File: src/rtl/micro_pkg.sv
// Shared definitions for the micro core: phase bit positions,
// opcode field location, halt opcode default and the phase vector type.
package micro_pkg;

  localparam int F = 4;
  localparam int R = 3;
  localparam int X = 2;
  localparam int M = 1;
  localparam int W = 0;

  localparam int OP_HI = 31;
  localparam int OP_LO = 26;

  localparam logic [5:0] HLT_OP_DEF = 6'h3F;

  typedef logic [4:0] phase_t;

  function automatic logic is_onehot(input phase_t p);
    return $onehot(p);
  endfunction

endpackage

File: src/rtl/fetch_unit_if.sv
// Bus between fetch_unit and its neighbours (phase_gen, memory, alu).
// The retired port exists only when FETCH_PERF_EN is defined.
interface fetch_unit_if
  import micro_pkg::*;
#(
  parameter int PC_W = 32,
  parameter int MA_W = 8
);

  phase_t            phase;
  logic              ct_taken;
  logic [PC_W-1:0]   dr;
  logic [31:0]       md_out;
  logic [PC_W-1:0]   pc;
  logic [MA_W-1:0]   ma;
  logic [31:0]       ir;
  logic              hlt;
`ifdef FETCH_PERF_EN
  logic [31:0]       retired;
`endif

`ifdef FETCH_PERF_EN
  modport master (
    input  phase, ct_taken, dr, md_out,
    output pc, ma, ir, hlt, retired
  );
  modport slave (
    output phase, ct_taken, dr, md_out,
    input  pc, ma, ir, hlt, retired
  );
`else
  modport master (
    input  phase, ct_taken, dr, md_out,
    output pc, ma, ir, hlt
  );
  modport slave (
    output phase, ct_taken, dr, md_out,
    input  pc, ma, ir, hlt
  );
`endif

endinterface

File: src/rtl/fetch_unit_retire_counter.sv
// Free-running 32-bit retired-instruction counter.
// Counts one per enabled edge and wraps at 2^32.
module retire_counter (
  input  logic        clk,
  input  logic        rst,
  input  logic        i_en,
  output logic [31:0] o_count
);

  logic [31:0] r_count;

  // count enabled edges; async reset clears
  always_ff @(posedge clk or negedge rst) begin
    if (!rst) begin
      r_count <= '0;
    end else if (i_en) begin
      r_count <= r_count + 32'd1;
    end
  end

  assign o_count = r_count;

endmodule

File: src/rtl/fetch_unit.sv
// PC / instruction-fetch stage of the micro multi-cycle core.
// Define FETCH_PERF_EN to add the retired-instruction counter.
module fetch_unit
  import micro_pkg::*;
#(
  parameter int              PC_W     = 32,
  parameter int              MA_W     = 8,
  parameter logic [PC_W-1:0] RESET_PC = '0,
  parameter logic [5:0]      HLT_OP   = HLT_OP_DEF
) (
  input  logic         clk,
  input  logic         rst,
  fetch_unit_if.master bus
);

  logic [PC_W-1:0] r_pc;
  logic [31:0]     r_ir;
  logic            r_hlt;

  logic            w_legal;
  logic            w_f;
  logic            w_r;
  logic            w_m;
  logic            w_w;
  logic            w_is_hlt;
  logic [PC_W-1:0] w_pc_nxt;
  logic [MA_W-1:0] w_ma;

  // illegal phase vectors decode to no phase at all
  assign w_legal  = is_onehot(bus.phase);
  assign w_f      = w_legal & bus.phase[F];
  assign w_r      = w_legal & bus.phase[R];
  assign w_m      = w_legal & bus.phase[M];
  assign w_w      = w_legal & bus.phase[W];
  assign w_is_hlt = (r_ir[OP_HI:OP_LO] == HLT_OP);
  assign w_pc_nxt = bus.ct_taken ? bus.dr
                                 : r_pc + PC_W'(1);

  // memory address: data address in m, PC otherwise
  always_comb begin
    w_ma = r_pc[MA_W-1:0];
    if (w_m) begin
      w_ma = bus.dr[MA_W-1:0];
    end
  end

  // architectural state; frozen once halted
  always_ff @(posedge clk or negedge rst) begin
    if (!rst) begin
      r_pc  <= RESET_PC;
      r_ir  <= '0;
      r_hlt <= 1'b0;
    end else if (!r_hlt) begin
      unique case (1'b1)
        w_f: r_ir <= bus.md_out;
        w_r: if (w_is_hlt) r_hlt <= 1'b1;
        w_w: r_pc <= w_pc_nxt;
        default: ;
      endcase
    end
  end

  assign bus.pc  = r_pc;
  assign bus.ma  = w_ma;
  assign bus.ir  = r_ir;
  assign bus.hlt = r_hlt;

`ifdef FETCH_PERF_EN
  logic        w_ret_en;
  logic [31:0] w_retired;

  assign w_ret_en = w_w & ~r_hlt;

  retire_counter u_retire (
    .clk     (clk),
    .rst     (rst),
    .i_en    (w_ret_en),
    .o_count (w_retired)
  );

  assign bus.retired = w_retired;
`endif

endmodule

File: src/flat_wrapper.sv
// flat-port wrapper written by rule: the top's interface ports become plain ports
module fetch_unit_flat import micro_pkg::*;
#(
  parameter int              PC_W     = 32,
  parameter int              MA_W     = 8,
  parameter logic [PC_W-1:0] RESET_PC = '0,
  parameter logic [5:0]      HLT_OP   = HLT_OP_DEF
)
  (clk, rst, bus_phase, bus_ct_taken, bus_dr, bus_md_out, bus_pc, bus_ma, bus_ir, bus_hlt);
  fetch_unit_if #(.PC_W(PC_W), .MA_W(MA_W)) bus_i ();
  input  logic clk;
  input  logic rst;
  input wire logic [$bits(bus_i.phase)-1:0] bus_phase;
  input wire logic [$bits(bus_i.ct_taken)-1:0] bus_ct_taken;
  input wire logic [$bits(bus_i.dr)-1:0] bus_dr;
  input wire logic [$bits(bus_i.md_out)-1:0] bus_md_out;
  output wire logic [$bits(bus_i.pc)-1:0] bus_pc;
  output wire logic [$bits(bus_i.ma)-1:0] bus_ma;
  output wire logic [$bits(bus_i.ir)-1:0] bus_ir;
  output wire logic [$bits(bus_i.hlt)-1:0] bus_hlt;
  assign bus_i.phase = bus_phase;
  assign bus_i.ct_taken = bus_ct_taken;
  assign bus_i.dr = bus_dr;
  assign bus_i.md_out = bus_md_out;
  assign bus_pc = bus_i.pc;
  assign bus_ma = bus_i.ma;
  assign bus_ir = bus_i.ir;
  assign bus_hlt = bus_i.hlt;
  fetch_unit #(.PC_W(PC_W), .MA_W(MA_W), .RESET_PC(RESET_PC), .HLT_OP(HLT_OP)) u_core (.clk(clk), .rst(rst), .bus(bus_i));
endmodule
File: config.mk
export PLATFORM = asap7
export DESIGN_NAME = fetch_unit_flat
export DESIGN_NICKNAME = d
export VERILOG_FILES = /design/src/rtl/micro_pkg.sv /design/src/rtl/fetch_unit_if.sv /design/src/rtl/fetch_unit_retire_counter.sv /design/src/rtl/fetch_unit.sv /design/src/flat_wrapper.sv
export SDC_FILE = /design/constraint.sdc
export NUM_CORES = 1
export LEC_CHECK = 0
export ABC_AREA = 1
export BUFFER_PORTS_ARGS = -buffer_cell BUFx2_ASAP7_75t_R
export CORE_UTILIZATION = 55
export CORNER = BC
export DETAILED_ROUTE_END_ITERATION = 12
export PLACE_DENSITY = 0.91
export SETUP_SLACK_MARGIN = 30.0
export SLEW_MARGIN = 40
export SYNTH_ARGS = -nofsm -noshare
export SYNTH_HDL_FRONTEND = slang
export SYNTH_SLANG_ARGS = --single-unit
File: constraint.sdc
# times in ps, capacitances in fF
create_clock -name clk -period 390 [get_ports clk]
set_input_delay 78 -clock clk [delete_from_list [all_inputs] [get_ports clk]]
set_output_delay 78 -clock clk [all_outputs]
set_load 2 [all_outputs]
File: asap7_excerpts/config.mk
# From asap7/config.mk (excerpt)
# A value set with ?= is a default, which the design's own settings replace.
export DONT_USE_CELLS          = *x1p*_ASAP7* *xp*_ASAP7*
export DONT_USE_CELLS          += SDF* ICG*
export IO_PLACER_H             ?= M4
export IO_PLACER_V             ?= M5
export PLACE_DENSITY ?= 0.60
export MIN_ROUTING_LAYER       ?= M2
export MIN_CLK_ROUTING_LAYER   ?= M4
export MAX_ROUTING_LAYER       ?= M7
File: asap7_excerpts/tech.lef
# From asap7/lef/asap7_tech_1x_201209.lef (excerpt)
LAYER M1
  TYPE ROUTING ;
  DIRECTION VERTICAL ;
  PITCH 0.036 ;
  WIDTH 0.018 ;
END M1
LAYER M2
  TYPE ROUTING ;
  DIRECTION HORIZONTAL ;
  WIDTH 0.018 ;
  PITCH 0.045 0.036 ;
END M2
LAYER M3
  TYPE ROUTING ;
  DIRECTION VERTICAL ;
  PITCH 0.036 ;
  WIDTH 0.018 ;
END M3
LAYER M4
  TYPE ROUTING ;
  DIRECTION HORIZONTAL ;
  PITCH 0.048 ;
  WIDTH 0.024 ;
END M4
LAYER M5
  TYPE ROUTING ;
  DIRECTION VERTICAL ;
  PITCH 0.048 ;
  WIDTH 0.024 ;
END M5
LAYER M6
  TYPE ROUTING ;
  DIRECTION HORIZONTAL ;
  PITCH 0.064 ;
  WIDTH 0.032 ;
END M6
LAYER M7
  TYPE ROUTING ;
  DIRECTION VERTICAL ;
  PITCH 0.064 ;
  WIDTH 0.032 ;
  TYPE ROUTING ;
  DIRECTION VERTICAL ;
END M7
# From asap7/lef/asap7sc7p5t_28_R_1x_220121a.lef (excerpt)
SITE asap7sc7p5t
  CLASS CORE ;
  SIZE 0.054 BY 0.270 ;
END asap7sc7p5t
File: asap7_excerpts/setRC.tcl
# From asap7/setRC.tcl (excerpt)
# kohm/um and fF/um, for estimates until the routed wires are extracted.
set_layer_rc -layer M2 -resistance 4.62311E-02 -capacitance 1.84542E-01
set_layer_rc -layer M3 -resistance 3.63251E-02 -capacitance 1.53955E-01
set_layer_rc -layer M4 -resistance 2.03083E-02 -capacitance 1.89434E-01
set_layer_rc -layer M5 -resistance 1.93005E-02 -capacitance 1.71593E-01
set_layer_rc -layer M6 -resistance 1.18619E-02 -capacitance 1.76146E-01
set_layer_rc -layer M7 -resistance 1.25311E-02 -capacitance 1.47030E-01
set_wire_rc -signal -resistance 3.23151E-02 -capacitance 1.73323E-01
set_wire_rc -clock -resistance 5.13971E-02 -capacitance 1.44549E-01
File: asap7_excerpts/cells.lib
/* Excerpt of the cell library that the flow read, with its values unchanged. Cells: for some kinds
   of gate, the type with the most total area after synthesis of run 1. Some cells of the worst
   setup path after layout of run 1 are included. Some of that path's arcs have their delay table,
   in full. Of an arc's conditions, only those that set its delay on the path are kept. All files
   have the units and conditions of the first. Everything else is left out. */
/* asap7/lib/NLDM/asap7sc7p5t_INVBUF_RVT_FF_nldm_220122.lib.gz */
library (asap7sc7p5t_INVBUF_RVT_FF_nldm_211120) {
  delay_model : table_lookup;
  capacitive_load_unit (1,ff);
  leakage_power_unit : "1pW";
  time_unit : "1ps";
  voltage_unit : "1V";
  nom_temperature : 0;
  nom_voltage : 0.77;
  operating_conditions (PVT_0P77V_0C) {
    process : 1;
    temperature : 0;
    voltage : 0.77;
  }
  lu_table_template (delay_template_7x7_x1) {
    variable_1 : input_net_transition;
    variable_2 : total_output_net_capacitance;
  }
  cell (BUFx2_ASAP7_75t_R) {
    area : 0.0729;
    pin (Y) {
      direction : output;
      function : "A";
      timing () {
        related_pin : "A";
        timing_sense : positive_unate;
        timing_type : combinational;
        cell_rise (delay_template_7x7_x1) {
          index_1 ("5, 10, 20, 40, 80, 160, 320");
          index_2 ("1.44, 2.88, 5.76, 11.52, 23.04, 46.08, 92.16");
          values ( \
            "12.833, 15.1458, 19.2469, 27.0069, 42.2618, 72.6543, 133.354", \
            "14.375, 16.6819, 20.7855, 28.5441, 43.7948, 74.1835, 134.892", \
            "17.1077, 19.4002, 23.4934, 31.2509, 46.5124, 76.8973, 137.61", \
            "20.8177, 23.184, 27.2907, 35.1222, 50.3904, 80.7705, 141.482", \
            "25.6039, 28.1015, 32.3042, 40.0777, 55.4388, 85.8452, 146.558", \
            "31.6728, 34.398, 38.8072, 46.5747, 61.8341, 92.0182, 152.527", \
            "38.4882, 41.6179, 46.4592, 54.3858, 69.8277, 100.137, 160.306" \
          );
        }
      }
    }
    pin (A) {
      direction : input;
      capacitance : 0.577042;
    }
  }
}
/* asap7/lib/NLDM/asap7sc7p5t_OA_RVT_FF_nldm_211120.lib.gz */
library (asap7sc7p5t_OA_RVT_FF_nldm_211120) {
  lu_table_template (delay_template_7x7_x1) {
    variable_1 : input_net_transition;
    variable_2 : total_output_net_capacitance;
  }
  cell (OA21x2_ASAP7_75t_R) {
    area : 0.10206;
    pin (Y) {
      direction : output;
      function : "(A1 * B) + (A2 * B)";
      timing () {
        related_pin : "B";
        timing_sense : positive_unate;
        timing_type : combinational;
        when : "(A1 * !A2)";
        cell_rise (delay_template_7x7_x1) {
          index_1 ("5, 10, 20, 40, 80, 160, 320");
          index_2 ("1.44, 2.88, 5.76, 11.52, 23.04, 46.08, 92.16");
          values ( \
            "16.2206, 18.7715, 23.1502, 31.1067, 46.4611, 76.8978, 137.659", \
            "17.1387, 19.688, 24.067, 32.0298, 47.3849, 77.8255, 138.587", \
            "18.9316, 21.4773, 25.8598, 33.8223, 49.1643, 79.6105, 140.368", \
            "21.713, 24.3251, 28.7729, 36.8195, 52.1936, 82.6403, 143.418", \
            "25.7161, 28.3808, 32.8934, 40.9589, 56.4464, 86.9932, 147.727", \
            "31.0501, 33.8855, 38.5195, 46.6284, 62.1785, 92.6434, 153.608", \
            "37.5161, 40.666, 45.6937, 54.1401, 69.7116, 100.244, 161.192" \
          );
        }
      }
    }
    pin (A1) {
      direction : input;
      capacitance : 0.618357;
    }
    pin (A2) {
      direction : input;
      capacitance : 0.64849;
    }
    pin (B) {
      direction : input;
      capacitance : 0.636321;
    }
  }
  cell (OAI21x1_ASAP7_75t_R) {
    area : 0.11664;
    leakage_power () {
      value : 91.5746;
    }
    pin (Y) {
      direction : output;
      function : "(!A1 * !A2) + (!B)";
    }
    pin (A1) {
      direction : input;
      capacitance : 1.23921;
    }
    pin (A2) {
      direction : input;
      capacitance : 1.07892;
    }
    pin (B) {
      direction : input;
      capacitance : 1.37889;
    }
  }
}
/* asap7/lib/NLDM/asap7sc7p5t_SIMPLE_RVT_FF_nldm_211120.lib.gz */
library (asap7sc7p5t_SIMPLE_RVT_FF_nldm_250407) {
  lu_table_template (delay_template_7x7) {
    variable_1 : input_net_transition;
    variable_2 : total_output_net_capacitance;
  }
  cell (NAND2x1_ASAP7_75t_R) {
    area : 0.08748;
    cell_leakage_power : 73.0228;
    leakage_power () {
      value : 73.0228;
    }
    pin (Y) {
      direction : output;
      function : "(!A) + (!B)";
      timing () {
        related_pin : "B";
        timing_sense : negative_unate;
        timing_type : combinational;
        cell_rise (delay_template_7x7) {
          index_1 ("5, 10, 20, 40, 80, 160, 320");
          index_2 ("0.72, 1.44, 2.88, 5.76, 11.52, 23.04, 46.08");
          values ( \
            "6.22961, 8.31209, 12.2772, 19.9626, 35.14, 65.3641, 125.764", \
            "7.80387, 9.91639, 13.8902, 21.6295, 36.8554, 67.1283, 127.512", \
            "10.0462, 12.84, 17.2648, 25.0184, 40.2995, 70.6058, 131.058", \
            "13.3297, 16.99, 22.7989, 31.8865, 47.2529, 77.6117, 138.115", \
            "18.2496, 23.0692, 30.6842, 42.7136, 61.0688, 91.7357, 152.261", \
            "25.8527, 32.0535, 42.1948, 58.0262, 82.2779, 119.461, 180.477", \
            "38.1517, 46.3585, 59.5284, 80.5217, 112.785, 161.697, 236.168" \
          );
        }
      }
    }
    pin (A) {
      direction : input;
      capacitance : 1.07898;
    }
    pin (B) {
      direction : input;
      capacitance : 1.08055;
    }
  }
}
/* asap7/lib/NLDM/asap7sc7p5t_SEQ_RVT_FF_nldm_220123.lib */
library (asap7sc7p5t_SEQ_RVT_FF_nldm_220123) {
  cell (DFFASRHQNx1_ASAP7_75t_R) {
    area : 0.37908;
    leakage_power () {
      value : 190.671;
    }
    pin (QN) {
      direction : output;
      function : "IQN";
    }
    pin (CLK) {
      direction : input;
      capacitance : 0.503152;
    }
    pin (D) {
      direction : input;
      capacitance : 0.623429;
    }
    pin (RESETN) {
      direction : input;
      capacitance : 0.802909;
    }
    pin (SETN) {
      direction : input;
      capacitance : 1.16446;
    }
    ff (IQN,IQNN) {
      clear : "!SETN";
      clocked_on : "CLK";
      next_state : "!D";
      preset : "!RESETN";
    }
  }
}
Cells and area after synthesis of run 1, for the excerpt's cell types
{"cell_type": "DFFASRHQNx1", "count": 65, "area_um2": 24.640}
{"cell_type": "NAND2x1", "count": 93, "area_um2": 8.136}
{"cell_type": "OAI21x1", "count": 54, "area_um2": 6.299}
{"cell_type": "BUFx2", "count": 22, "area_um2": 1.604}
{"cell_type": "OA21x2", "count": 14, "area_um2": 1.429}
{"cell_type": "other types (22)", "count": 290, "area_um2": 23.809}
{"cell_type": "all cells", "count": 538, "area_um2": 65.916}

Slew, load and delay along the final worst setup path of run 1
Loads are pin plus wire capacitance. Wire resistance can move a delay away from a plain table lookup.
{"block": "layout_path_start", "path_kind": "input-to-output", "input_arrival_ps": 78.0}
{"cell_type": "BUFx2", "arc": "A -> Y", "edge_in_out": "fall -> fall", "input_wire_delay_ps": 0.0, "input_slew_ps": 0.1, "load_fF": 5.44, "cell_delay_ps": 17.2}
{"cell_type": "OR5x1", "arc": "E -> Y", "edge_in_out": "fall -> fall", "input_wire_delay_ps": 0.4, "input_slew_ps": 17.3, "load_fF": 16.71, "cell_delay_ps": 74.3}
{"cell_type": "NAND2x1", "arc": "B -> Y", "edge_in_out": "fall -> rise", "input_wire_delay_ps": 5.5, "input_slew_ps": 97.6, "load_fF": 0.71, "cell_delay_ps": 19.8}
{"cell_type": "OA21x2", "arc": "B -> Y", "edge_in_out": "rise -> rise", "input_wire_delay_ps": 0.1, "input_slew_ps": 21.6, "load_fF": 0.66, "cell_delay_ps": 17.8}
{"cell_type": "BUFx2", "arc": "A -> Y", "edge_in_out": "rise -> rise", "input_wire_delay_ps": 0.0, "input_slew_ps": 9.1, "load_fF": 2.13, "cell_delay_ps": 15.1}
{"block": "layout_capture", "t_arrival_ps": 228.3, "t_required_ps": 312.0, "slack_ps": 83.7}

==> qor.csv, run 1 <==
stage,metric,value,unit
outcome,outcome,"complete, no violations",
clock_network,clock root cell,BUFx4,
logic_synthesis,Synth Flop Type,DFFASRHQNx1,
clock_network,H-tree level count,3,
layout,nets@finish,811,
clock_network,# hold bufs at CTS,0,
floorplanning,Core ar.,117.8,um2
worst_setup_path,startpoint types,primary input,
worst_setup_path,Slowest cell on crit path,OR5x1,
worst_setup_path,Crit. End Element,output port,
clock_network,CTS tree,built,
clock_network,post-CTS sizing,0,
sta,setup TNS,0,ps
logic_synthesis,#FFs+latches synth,65,
clock_network,CTS buffer count,9,
grt,GRT Total Usage,10.74,%
worst_setup_path,critical path type,in -> out,
worst_setup_path,peak fanout along the critical path,16,
worst_setup_path,worst path arrival time,228,ps
routing,wire length per cell,1.750,um
floorplanning,die width,12.95,um
logic_synthesis,ranking of synthesized cells by area,"DFFASRHQNx1 37%, NAND2x1 12%, OAI21x1 9.6%, NOR2x1 8.4%, AO21x1 6.4%",
logic_synthesis,Post-synth top cells,"93 x NAND2x1, 77 x INVx1, 65 x DFFASRHQNx1, 63 x NOR2x1, 54 x OAI21x1",
sta,worst-case clock skew,4.148,ps
worst_setup_path,Max stage delay on crit path,74,ps
layout,n_diodes,0,
worst_setup_path,Worst Setup SP,bus_phase[0],
clock_network,Max clock buf depth,2,
flow_run,MaxCap Viol Count,0,
pwr,pwr/cell area,11630,nW/um2
floorplanning,Die ar.,167.6,um2
routing,vias after detailed routing,5331,
clock_network,Post-CTS Setup Bufs,0,
sta,Final Max Slew Viols,0,
placement,DPL Wire Length,1.175,mm
routing,Detailed Routing Iterations Pass 1,3,
floorplanning,Die H,12.95,um
worst_setup_path,Crit path max-delay family,simple AND/OR/NAND/NOR gates,
routing,ANT nets after route,0,
logic_synthesis,Post-Syn Area,65.92,um2
pwr,Peak VDD IR,0.005853,V
clock_network,CTS sink count,65,
pwr,Leak,39.64,nW
placement,gp weighted congestion,0.5712,
clock_network,clock transition at the registers of the reported paths,19,ps
floorplanning,Top-Level Pins,145,
logic_synthesis,post-synth cell types,27,
worst_setup_path,FF-to-FF Start,u_core.bus.hlt$_DFF_PN0_,
min_path,Hold Path Class,in -> async,
floorplanning,Starting Density,55.95,%
sta,RSZ-0062 raised after global routing,false,
layout,share of cells above drive strength 1,28.36,%
sta,Peak Freq,3264,MHz
logic_synthesis,most frequent cell after synthesis,NAND2x1,
sta,Tightest Pin Transition,109.9,ps
grt,vias in the first global route,5311,
grt,largest net degree at the start of global routing,36,
logic_synthesis,post-synth top area share,37.38,%
sta,final hold violations,0,
worst_setup_path,"Top cell by count, worst path",BUFx2,
logic_synthesis,average size of a mapped cell,0.1225,um2
routing,final wirelength,1.442,mm
grt,first-pass GRT wire length,2.359,mm
routing,DR DRC count,0,
sta,Slew headroom,65.66,%
worst_setup_path,Bufs and invs on worst path,2,
logic_synthesis,leading area contributor after synthesis,DFFASRHQNx1,
sta,setup violators final,0,
routing,DR vias/cell,6.470,
sta,Final Critical Period,306.3,ps
logic_synthesis,Cells after Synth,538,
routing,drt initial violations,64,
placement,PortBufs,144,
layout,Area Overhead vs Synth,25.15,%
logic_synthesis,post-synthesis sequential area ratio,37.38,%
grt,global route overflow,0,
worst_setup_path,CP Cell Sequence,"BUFx2, OR5x1, NAND2x1, OA21x2, BUFx2",
pwr,total chip power,959.2,uW
logic_synthesis,Async SR Flop Fraction,100.0,%
floorplanning,Core Rows,40,
logic_synthesis,YS warnings,1,
sta,Tcrit/Tclk final,78.55,%
worst_setup_path,CP required,312,ps
clock_network,later-pin clock latency in the skew report,48,ps
## per-stage QoR
stage / utilization, % / setup slack (ps) / cells / area, um2 / hold WS [ps]
2_1_floorplan: - / 126.0 / 602 / 68.72 / 44.26
3_3_place_gp: 68.01 / 86.98 / 806 / 80.12 / 46.02
3_5_place_dp: 68.55 / 85.12 / 808 / 80.76 / 47.50
4_1_cts: 70.02 / 84.92 / 824 / 82.49 / 37.45
5_1_grt: 70.02 / 79.07 / 824 / 82.49 / 35.93
6_report: 70.02 / 83.66 / 824 / 82.49 / 36.92
## routing by layer
metal	track usage [%]	wire length, um	up-vias
M7	0	0	-
M6	0	0	0
M5	3.707	63	0
M4	5.911	224	85
M3	21.18	681	381
M2	22.22	473	2819
M1	-	-	2046
## worst reg2reg max path: stages, from the launching register on
cell	delay, ps
DFFASRHQNx1	40
BUFx3	30
NAND2x1	35
NOR2x2	42
INVx3	55
OAI21x1	24
NAND2x1	13
## registers in the layout, indices dropped and copies added (netlist names)
| signal | flops |
|---|---|
| u_core.bus.hlt | 1 |
| u_core.bus.pc | 32 |
| u_core.bus.ir | 32 |
## kinds of logic (layout without fill, tap and decap cells)
group,after synthesis,in the layout,share of synthesized area [%]
AOI/OAI and AO/OA,141,141,22.85
xor gates and xnor gates,4,4,0.9732
buffers and inverters,105,247,8.405
DFF,65,65,37.38
other,1,65,0.06636
and+or+nand+nor,222,222,30.33
## final cells by class
type | instances | area, um2
multi-input cells | 367 | 35.69
clock inverters | 6 | 0.5832
clock buffers | 10 | 1.152
well taps | 80 | 2.333
flip-flops and latches | 65 | 24.64
inverters | 78 | 3.441
repair buffers | 153 | 11.81
tie cells | 65 | 2.843
fillers | 613 | 35.31
## layout by cell type, fill, tap and decap left out, drive strengths merged, types with 4 or more instances in the layout
master / n
XOR2: 4
DFFASRHQN: 65
OR2: 9
TIEHI: 65
BUF: 163
AND2: 9
NOR2: 67
INV: 84
AND3: 35
NAND2: 93
OAI21: 54
OA21: 14
AOI21: 20
AO21: 48
## final timing paths
kind	endpoint	slack (ps)	cells after the start
min in group clk	u_core.bus.pc[10]$_DFFE_PN0P_	43	3
worst max register to register	u_core.bus.pc[9]$_DFFE_PN0P_	139	6
worst min register to register	u_core.bus.pc[14]$_DFFE_PN0P_	48	1
worst min-delay path	u_core.bus.pc[12]$_DFFE_PN0P_	37	1
max in group asynchronous	u_core.bus.ir[5]$_DFFE_PN0P_	279	3
worst max-delay path	bus_ma[5]	84	5
## power breakdown
part / internal (mW) / switching, mW
logic: 0.183 / 0.222
clock network: 0.0837 / 0.107
registers: 0.293 / 0.0714
total: 0.559 / 0.400
Power figures use the tool's default switching activity.
==> run 2: changes to the inputs <==
- CORE_UTILIZATION: 55 -> 54
- PLACE_DENSITY: 0.91 -> 0.9
- clock period: 390 -> 309 ps (I/O delays scaled with it)
==> qor.csv, run 2 (synthesis results as in run 1) <==
stage,metric,value,unit,change
routing,WL M3,715,um,was 681 um
floorplanning,Core Rows,40,,unchanged
worst_setup_path,Crit. End Element,flip-flop,,was output port
worst_setup_path,startpoint types,flip-flop,,was primary input
clock_network,CTS sink count,65,,unchanged
layout,n_diodes,0,,unchanged
routing,ANT nets after route,0,,unchanged
outcome,outcome,"complete, no violations",,unchanged
clock_network,clock root cell,BUFx4,,unchanged
worst_setup_path,peak fanout along the critical path,7,,was 16
grt,global route overflow,0,,unchanged
worst_setup_path,Bufs and invs on worst path,0,,was 2
worst_setup_path,Crit path max-delay family,simple AND/OR/NAND/NOR gates,,unchanged
routing,vias after detailed routing,5383,,was 5331
routing,M2 WL,489,um,was 473 um
sta,Slew headroom,55.95,%,was 65.66%
routing,DR vias/cell,6.525,,was 6.470
layout,Final Util,69.20,%,was 70.02%
layout,share of cells above drive strength 1,28.46,%,was 28.36%
worst_setup_path,critical path type,reg -> reg,,was in -> out
clock_network,clock transition at the registers of the reported paths,19,ps,about the same
clock_network,H-tree level count,3,,unchanged
floorplanning,Starting Density,55.40,%,was 55.95%
clock_network,CTS buffer count,9,,unchanged
grt,GRT Total Usage,10.93,%,was 10.74%
sta,setup TNS,0,ps,unchanged
sta,setup violators final,0,,unchanged
worst_setup_path,"Top cell by count, worst path",NAND2x1,,was BUFx2
layout,Area Overhead vs Synth,24.91,%,was 25.15%
placement,DPL Wire Length,1.203,mm,was 1.175 mm
min_path,Hold Path Class,in -> reg,,was in -> async
routing,final wirelength,1.485,mm,was 1.442 mm
floorplanning,Core ar.,119.0,um2,was 117.8 um2
clock_network,post-CTS sizing,0,,unchanged
grt,largest net degree at the start of global routing,42,,was 36
sta,Final Max Slew Viols,0,,unchanged
sta,Peak Freq,3962,MHz,
floorplanning,Die ar.,170.3,um2,was 167.6 um2
clock_network,# hold bufs at CTS,0,,unchanged
layout,"commonest non-fill, non-tap cell in the layout",BUFx2,,unchanged
floorplanning,die width,13.05,um,was 12.95 um
worst_setup_path,worst path arrival time,286,ps,was 228 ps
layout,fillcell total,628,,was 613
floorplanning,Top-Level Pins,145,,unchanged
clock_network,Max clock buf depth,2,,unchanged
grt,first-pass GRT wire length,2.413,mm,was 2.359 mm
grt,vias in the first global route,5240,,was 5311
placement,gp weighted congestion,0.5657,,was 0.5712
sta,Final Critical Period,252.4,ps,
routing,drt initial violations,95,,was 64
floorplanning,Die H,13.05,um,was 12.95 um
clock_network,CTS tree,built,,unchanged
placement,PortBufs,144,,unchanged
layout,nets@finish,812,,was 811
sta,RSZ-0062 raised after global routing,false,,unchanged
sta,final hold violations,0,,unchanged
worst_setup_path,CP required,343,ps,was 312 ps
clock_network,later-pin clock latency in the skew report,47,ps,was 48 ps
pwr,Leak,39.36,nW,was 39.64 nW
routing,Detailed Routing Iterations Pass 1,4,,was 3
routing,DR DRC count,0,,unchanged
clock_network,Post-CTS Setup Bufs,0,,unchanged
worst_setup_path,Slowest cell on crit path,DFFASRHQNx1,,was OR5x1
worst_setup_path,Max stage delay on crit path,61,ps,was 74 ps
worst_setup_path,CP Cell Sequence,"NOR2x1, NAND2x1, NOR2x2, NAND2x1, NAND2x1, NAND2x1, NAND2x1, OAI21x1",,"was BUFx2, OR5x1, NAND2x1, OA21x2, BUFx2"
routing,M4 WL post-DR,230,um,was 224 um
pwr,pwr/cell area,14490,nW/um2,was 11630 nW/um2
flow_run,MaxCap Viol Count,0,,unchanged
routing,wire length per cell,1.800,um,was 1.750 um
sta,worst-case clock skew,3.054,ps,was 4.148 ps
sta,Tcrit/Tclk final,81.68,%,
sta,Tightest Pin Transition,141.0,ps,was 109.9 ps
pwr,Peak VDD IR,0.006081,V,was 0.005853 V
layout,most frequent cells in the layout,"144 x BUFx2, 93 x NAND2x1, 77 x INVx1",,unchanged
run 2: cell types whose count changed in the layout (fill, tap and decap cells not counted), sizes merged:
cell / delta
CKINVDC: +1
run 2: area by class of cell:
cell class              instances  area (um2)  area share, %
repair buffers                154       11.61          14.10
inverters                      78       3.441          4.179
clock inverters                 7      0.8602          1.045
tie cells                      65       2.843          3.453
well taps                      80       2.333          2.833
clock buffers                   9      0.9185          1.116
flip-flops and latches         65       24.64          29.93
multi-input cells             367       35.69          43.35
run 2: worst min-delay path: cells and delay by family:
family	cells	cell delay (ps)
AO/OA/AOI/OAI	2	15
buffers and inverters	1	11
run 2: metrics by stage:
step / power [mW] / setup slack, ps / std cells / instance area [um2] / hold WS, ps
after floorplan: 0.8115 / 77.39 / 602 / 68.72 / 44.26
after global placement: 0.9688 / 60.21 / 809 / 80.55 / 46.07
after detailed placement: 0.9778 / 58.21 / 809 / 80.55 / 47.41
after CTS: 1.196 / 58.38 / 825 / 82.33 / 26.97
after global routing: 1.237 / 52.11 / 825 / 82.33 / 24.96
final: 1.193 / 56.61 / 825 / 82.33 / 27.49
run 2: per-layer routing:
layer	share of wire, %	global-route usage, %	vias to the layer above
M3	48	22.07	394
M7	0	0	-
M2	33	22.89	2872
M6	0	0	0
M5	3.4	2.754	0
M1	-	-	2048
M4	15	6.071	69
run 2: worst paths after layout:
path / depth (start not counted) / endpoint / slack [ps] / from
worst max-delay path: 8 / u_core.bus.pc[16]$_DFFE_PN0P_ / 57 / u_core.bus.pc[1]$_DFFE_PN0P_
worst min-delay path: 3 / u_core.bus.pc[25]$_DFFE_PN0P_ / 27 / bus_dr[25]
worst max register to register: 8 / u_core.bus.pc[16]$_DFFE_PN0P_ / 57 / u_core.bus.pc[1]$_DFFE_PN0P_
worst min register to register: 1 / u_core.bus.pc[14]$_DFFE_PN0P_ / 48 / u_core.bus.pc[14]$_DFFE_PN0P_
max in group asynchronous: 2 / u_core.bus.ir[15]$_DFFE_PN0P_ / 206 / rst
min in group asynchronous: 1 / u_core.bus.pc[6]$_DFFE_PN0P_ / 35 / rst
run 2: report_power, final:
group | switching (mW) | internal [mW]
registers | 0.0910 | 0.370
logic | 0.280 | 0.229
clock network | 0.137 | 0.0859
total | 0.509 | 0.685
==> run 3: changes to the inputs <==
- CORE_UTILIZATION: 54 -> 49
- PLACE_DENSITY: 0.9 -> 0.86
- clock period: 309 -> 210 ps (I/O delays scaled with it)
==> qor.csv, run 3 (synthesis results as in run 1) <==
stage,metric,value,unit,change
layout,fillcell total,540,,was 628
routing,vias after detailed routing,6132,,was 5383
pwr,combinational share of power,52.6,%,was 42.7%
clock_network,CTS sink count,65,,unchanged
routing,Detailed Routing Iterations Pass 1,4,,unchanged
clock_network,Max clock buf depth,2,,unchanged
routing,DR DRC count,0,,unchanged
worst_setup_path,CP required,168,ps,was 343 ps
flow_run,MaxCap Viol Count,0,,unchanged
clock_network,CTS tree,built,,unchanged
grt,vias in the first global route,5687,,was 5240
layout,nets@finish,927,,was 812
placement,gp weighted congestion,0.5610,,was 0.5657
placement,placed inst area,83.46,um2,was 80.55 um2
placement,PortBufs,144,,unchanged
routing,drt initial violations,101,,was 95
pwr,pwr/cell area,22260,nW/um2,was 14490 nW/um2
clock_network,later-pin clock latency in the skew report,47,ps,about the same
worst_setup_path,FF-to-FF Start,u_core.bus.pc[2]$_DFFE_PN0P_,,was u_core.bus.pc[1]$_DFFE_PN0P_
pwr,Psw,840.3,uW,was 508.7 uW
layout,"commonest non-fill, non-tap cell in the layout",BUFx3,,was BUFx2
clock_network,clock transition at the registers of the reported paths,17,ps,was 19 ps
sta,worst-case clock skew,2.641,ps,was 3.054 ps
sta,final hold violations,0,,unchanged
sta,Peak Freq,4921,MHz,
floorplanning,Core ar.,131.0,um2,was 119.0 um2
placement,placed cells,832,,was 809
grt,global route overflow,0,,unchanged
worst_setup_path,startpoint types,flip-flop,,unchanged
worst_setup_path,peak fanout along the critical path,4,,was 7
clock_network,clock root cell,BUFx4,,unchanged
routing,DR vias/cell,6.503,,was 6.525
pwr,Switching Fraction,38.63,%,was 42.63%
min_path,Hold Path Class,in -> reg,,unchanged
grt,GRT Total Usage,11.76,%,was 10.93%
sta,Tcrit/Tclk final,96.77,%,
grt,first-pass GRT wire length,2.751,mm,was 2.413 mm
sta,Fin Hold WS,8.335,ps,was 27.49 ps
clock_network,H-tree level count,3,,unchanged
layout,design area,97.70,um2,was 82.33 um2
layout,n_diodes,0,,unchanged
layout,Area Overhead vs Synth,48.22,%,was 24.91%
pwr,total chip power,2.175,mW,was 1.193 mW
layout,share of cells above drive strength 1,45.29,%,was 28.46%
sta,setup violators final,0,,unchanged
pwr,Peak VDD IR,0.007176,V,was 0.006081 V
floorplanning,Die H,13.60,um,was 13.05 um
min_path,Hold EP,u_core.bus.pc[10]$_DFFE_PN0P_,,was u_core.bus.pc[25]$_DFFE_PN0P_
sta,RSZ-0062 raised after global routing,true,,was false
floorplanning,Die ar.,184.9,um2,was 170.3 um2
grt,largest net degree at the start of global routing,32,,was 42
sta,Final Critical Period,203.2,ps,
layout,Layout Cells excl Fill,943,,was 825
worst_setup_path,worst r2r dst,u_core.bus.pc[18]$_DFFE_PN0P_,,was u_core.bus.pc[16]$_DFFE_PN0P_
sta,Slew headroom,67.60,%,was 55.95%
floorplanning,Core Rows,42,,was 40
worst_setup_path,worst path arrival time,161,ps,was 286 ps
clock_network,CTS buffer count,9,,unchanged
pwr,Int Power,1.335,mW,was 684.6 uW
routing,wire length per cell,2.018,um,was 1.800 um
sta,Final Max Slew Viols,0,,unchanged
min_path,Hold Startpoint,bus_dr[10],,was bus_dr[25]
sta,setup TNS,0,ps,unchanged
clock_network,# hold bufs at CTS,0,,unchanged
floorplanning,Starting Density,50.30,%,was 55.40%
worst_setup_path,R2R cell count,8,,unchanged
worst_setup_path,Crit. End Element,output port,,was flip-flop
pwr,Clk network pwr share,17.8,%,was 18.7%
floorplanning,Top-Level Pins,145,,unchanged
worst_setup_path,"reg-to-reg slack, setup",10,ps,was 57 ps
worst_setup_path,critical path type,reg -> out,,was reg -> reg
pwr,share of power burned in registers,29.5,%,was 38.6%
routing,final wirelength,1.903,mm,was 1.485 mm
min_path,Hold Crit Depth,3,,unchanged
placement,DPL Wire Length,1.234,mm,was 1.203 mm
layout,most frequent cells in the layout,"124 x BUFx3, 118 x BUFx2, 65 x DFFASRHQNx1, 65 x TIEHIx1, 63 x NAND2x1",,"was 144 x BUFx2, 93 x NAND2x1, 77 x INVx1"
routing,ANT nets after route,0,,unchanged
outcome,outcome,"complete, no violations",,unchanged
floorplanning,die width,13.60,um,was 13.05 um
pwr,Leak,57.07,nW,was 39.36 nW
sta,Tightest Pin Transition,103.7,ps,was 141.0 ps
==> run 3: cell count changes in the layout (fill, tap and decap cells not counted), sizes merged <==
cell | previous run | this run
BUF | 163 | 283
CKINVDC | 1 | 0
INV | 84 | 79
==> run 3: final cells by class <==
cell class	count	area, um2	share of cell area (%)
tie cells	65	2.843	2.910
flip-flops and latches	65	24.64	25.22
well taps	84	2.449	2.507
repair buffers	269	23.94	24.50
inverters	78	3.922	4.014
clock buffers	14	1.808	1.850
clock inverters	1	0.07290	0.07462
multi-input cells	367	38.02	38.92
==> run 3: what timing repair did <==
item                       CTS  global route
resized for setup           39            75
setup buffers               48            46
pin swaps                   17            42
setup endpoints to repair   56            61
cloned                       2             0
==> run 3: worst max-delay path, stage by stage, from the launching register on <==
cell         delay, ps
DFFASRHQNx1         55
BUFx3               22
NAND2x2              7
OA21x2              16
BUFx3               13
==> run 3: power by group through the flow <==
stage                     Sequential [mW]  Combinational, mW  Clock (mW)
after global placement              0.665              0.802           0
after detailed placement            0.667              0.810           0
after global routing                0.648               1.18       0.403
final                               0.643               1.14       0.387
after floorplan                     0.659              0.542           0
after CTS                           0.639              0.960       0.382
==> run 3: worst max path at each step <==
stage,startpoint,end,slack (ps),depth (start not counted)
2_1_floorplan,u_core.bus.pc[1]$_DFFE_PN0P_,u_core.bus.pc[16]$_DFFE_PN0P_,9,8
3_3_place_gp,bus_phase[0],u_core.bus.pc[16]$_DFFE_PN0P_,5,10
3_5_place_dp,bus_phase[0],u_core.bus.pc[16]$_DFFE_PN0P_,2,10
4_1_cts,bus_phase[1],bus_ma[7],9,7
5_1_grt,u_core.bus.pc[2]$_DFFE_PN0P_,bus_ma[2],2,4
6_report,u_core.bus.pc[2]$_DFFE_PN0P_,bus_ma[2],7,4
==> run 3: per-stage QoR <==
stage	worst slack [ps]	util, %
2_1_floorplan	8.990	-
3_3_place_gp	5.488	63.68
3_5_place_dp	1.847	63.68
4_1_cts	8.912	69.37
5_1_grt	2.153	74.56
6_report	6.793	74.56
==> run 3: routing by layer <==
metal  up-vias  global-route usage (%)  wire, um
M7           -                       0         0
M6           0                       0         0
M5           0                   4.042        67
M3         493                   23.08       959
M2        3289                   25.36       606
M1        2277                       -         -
M4          73                   5.361       269
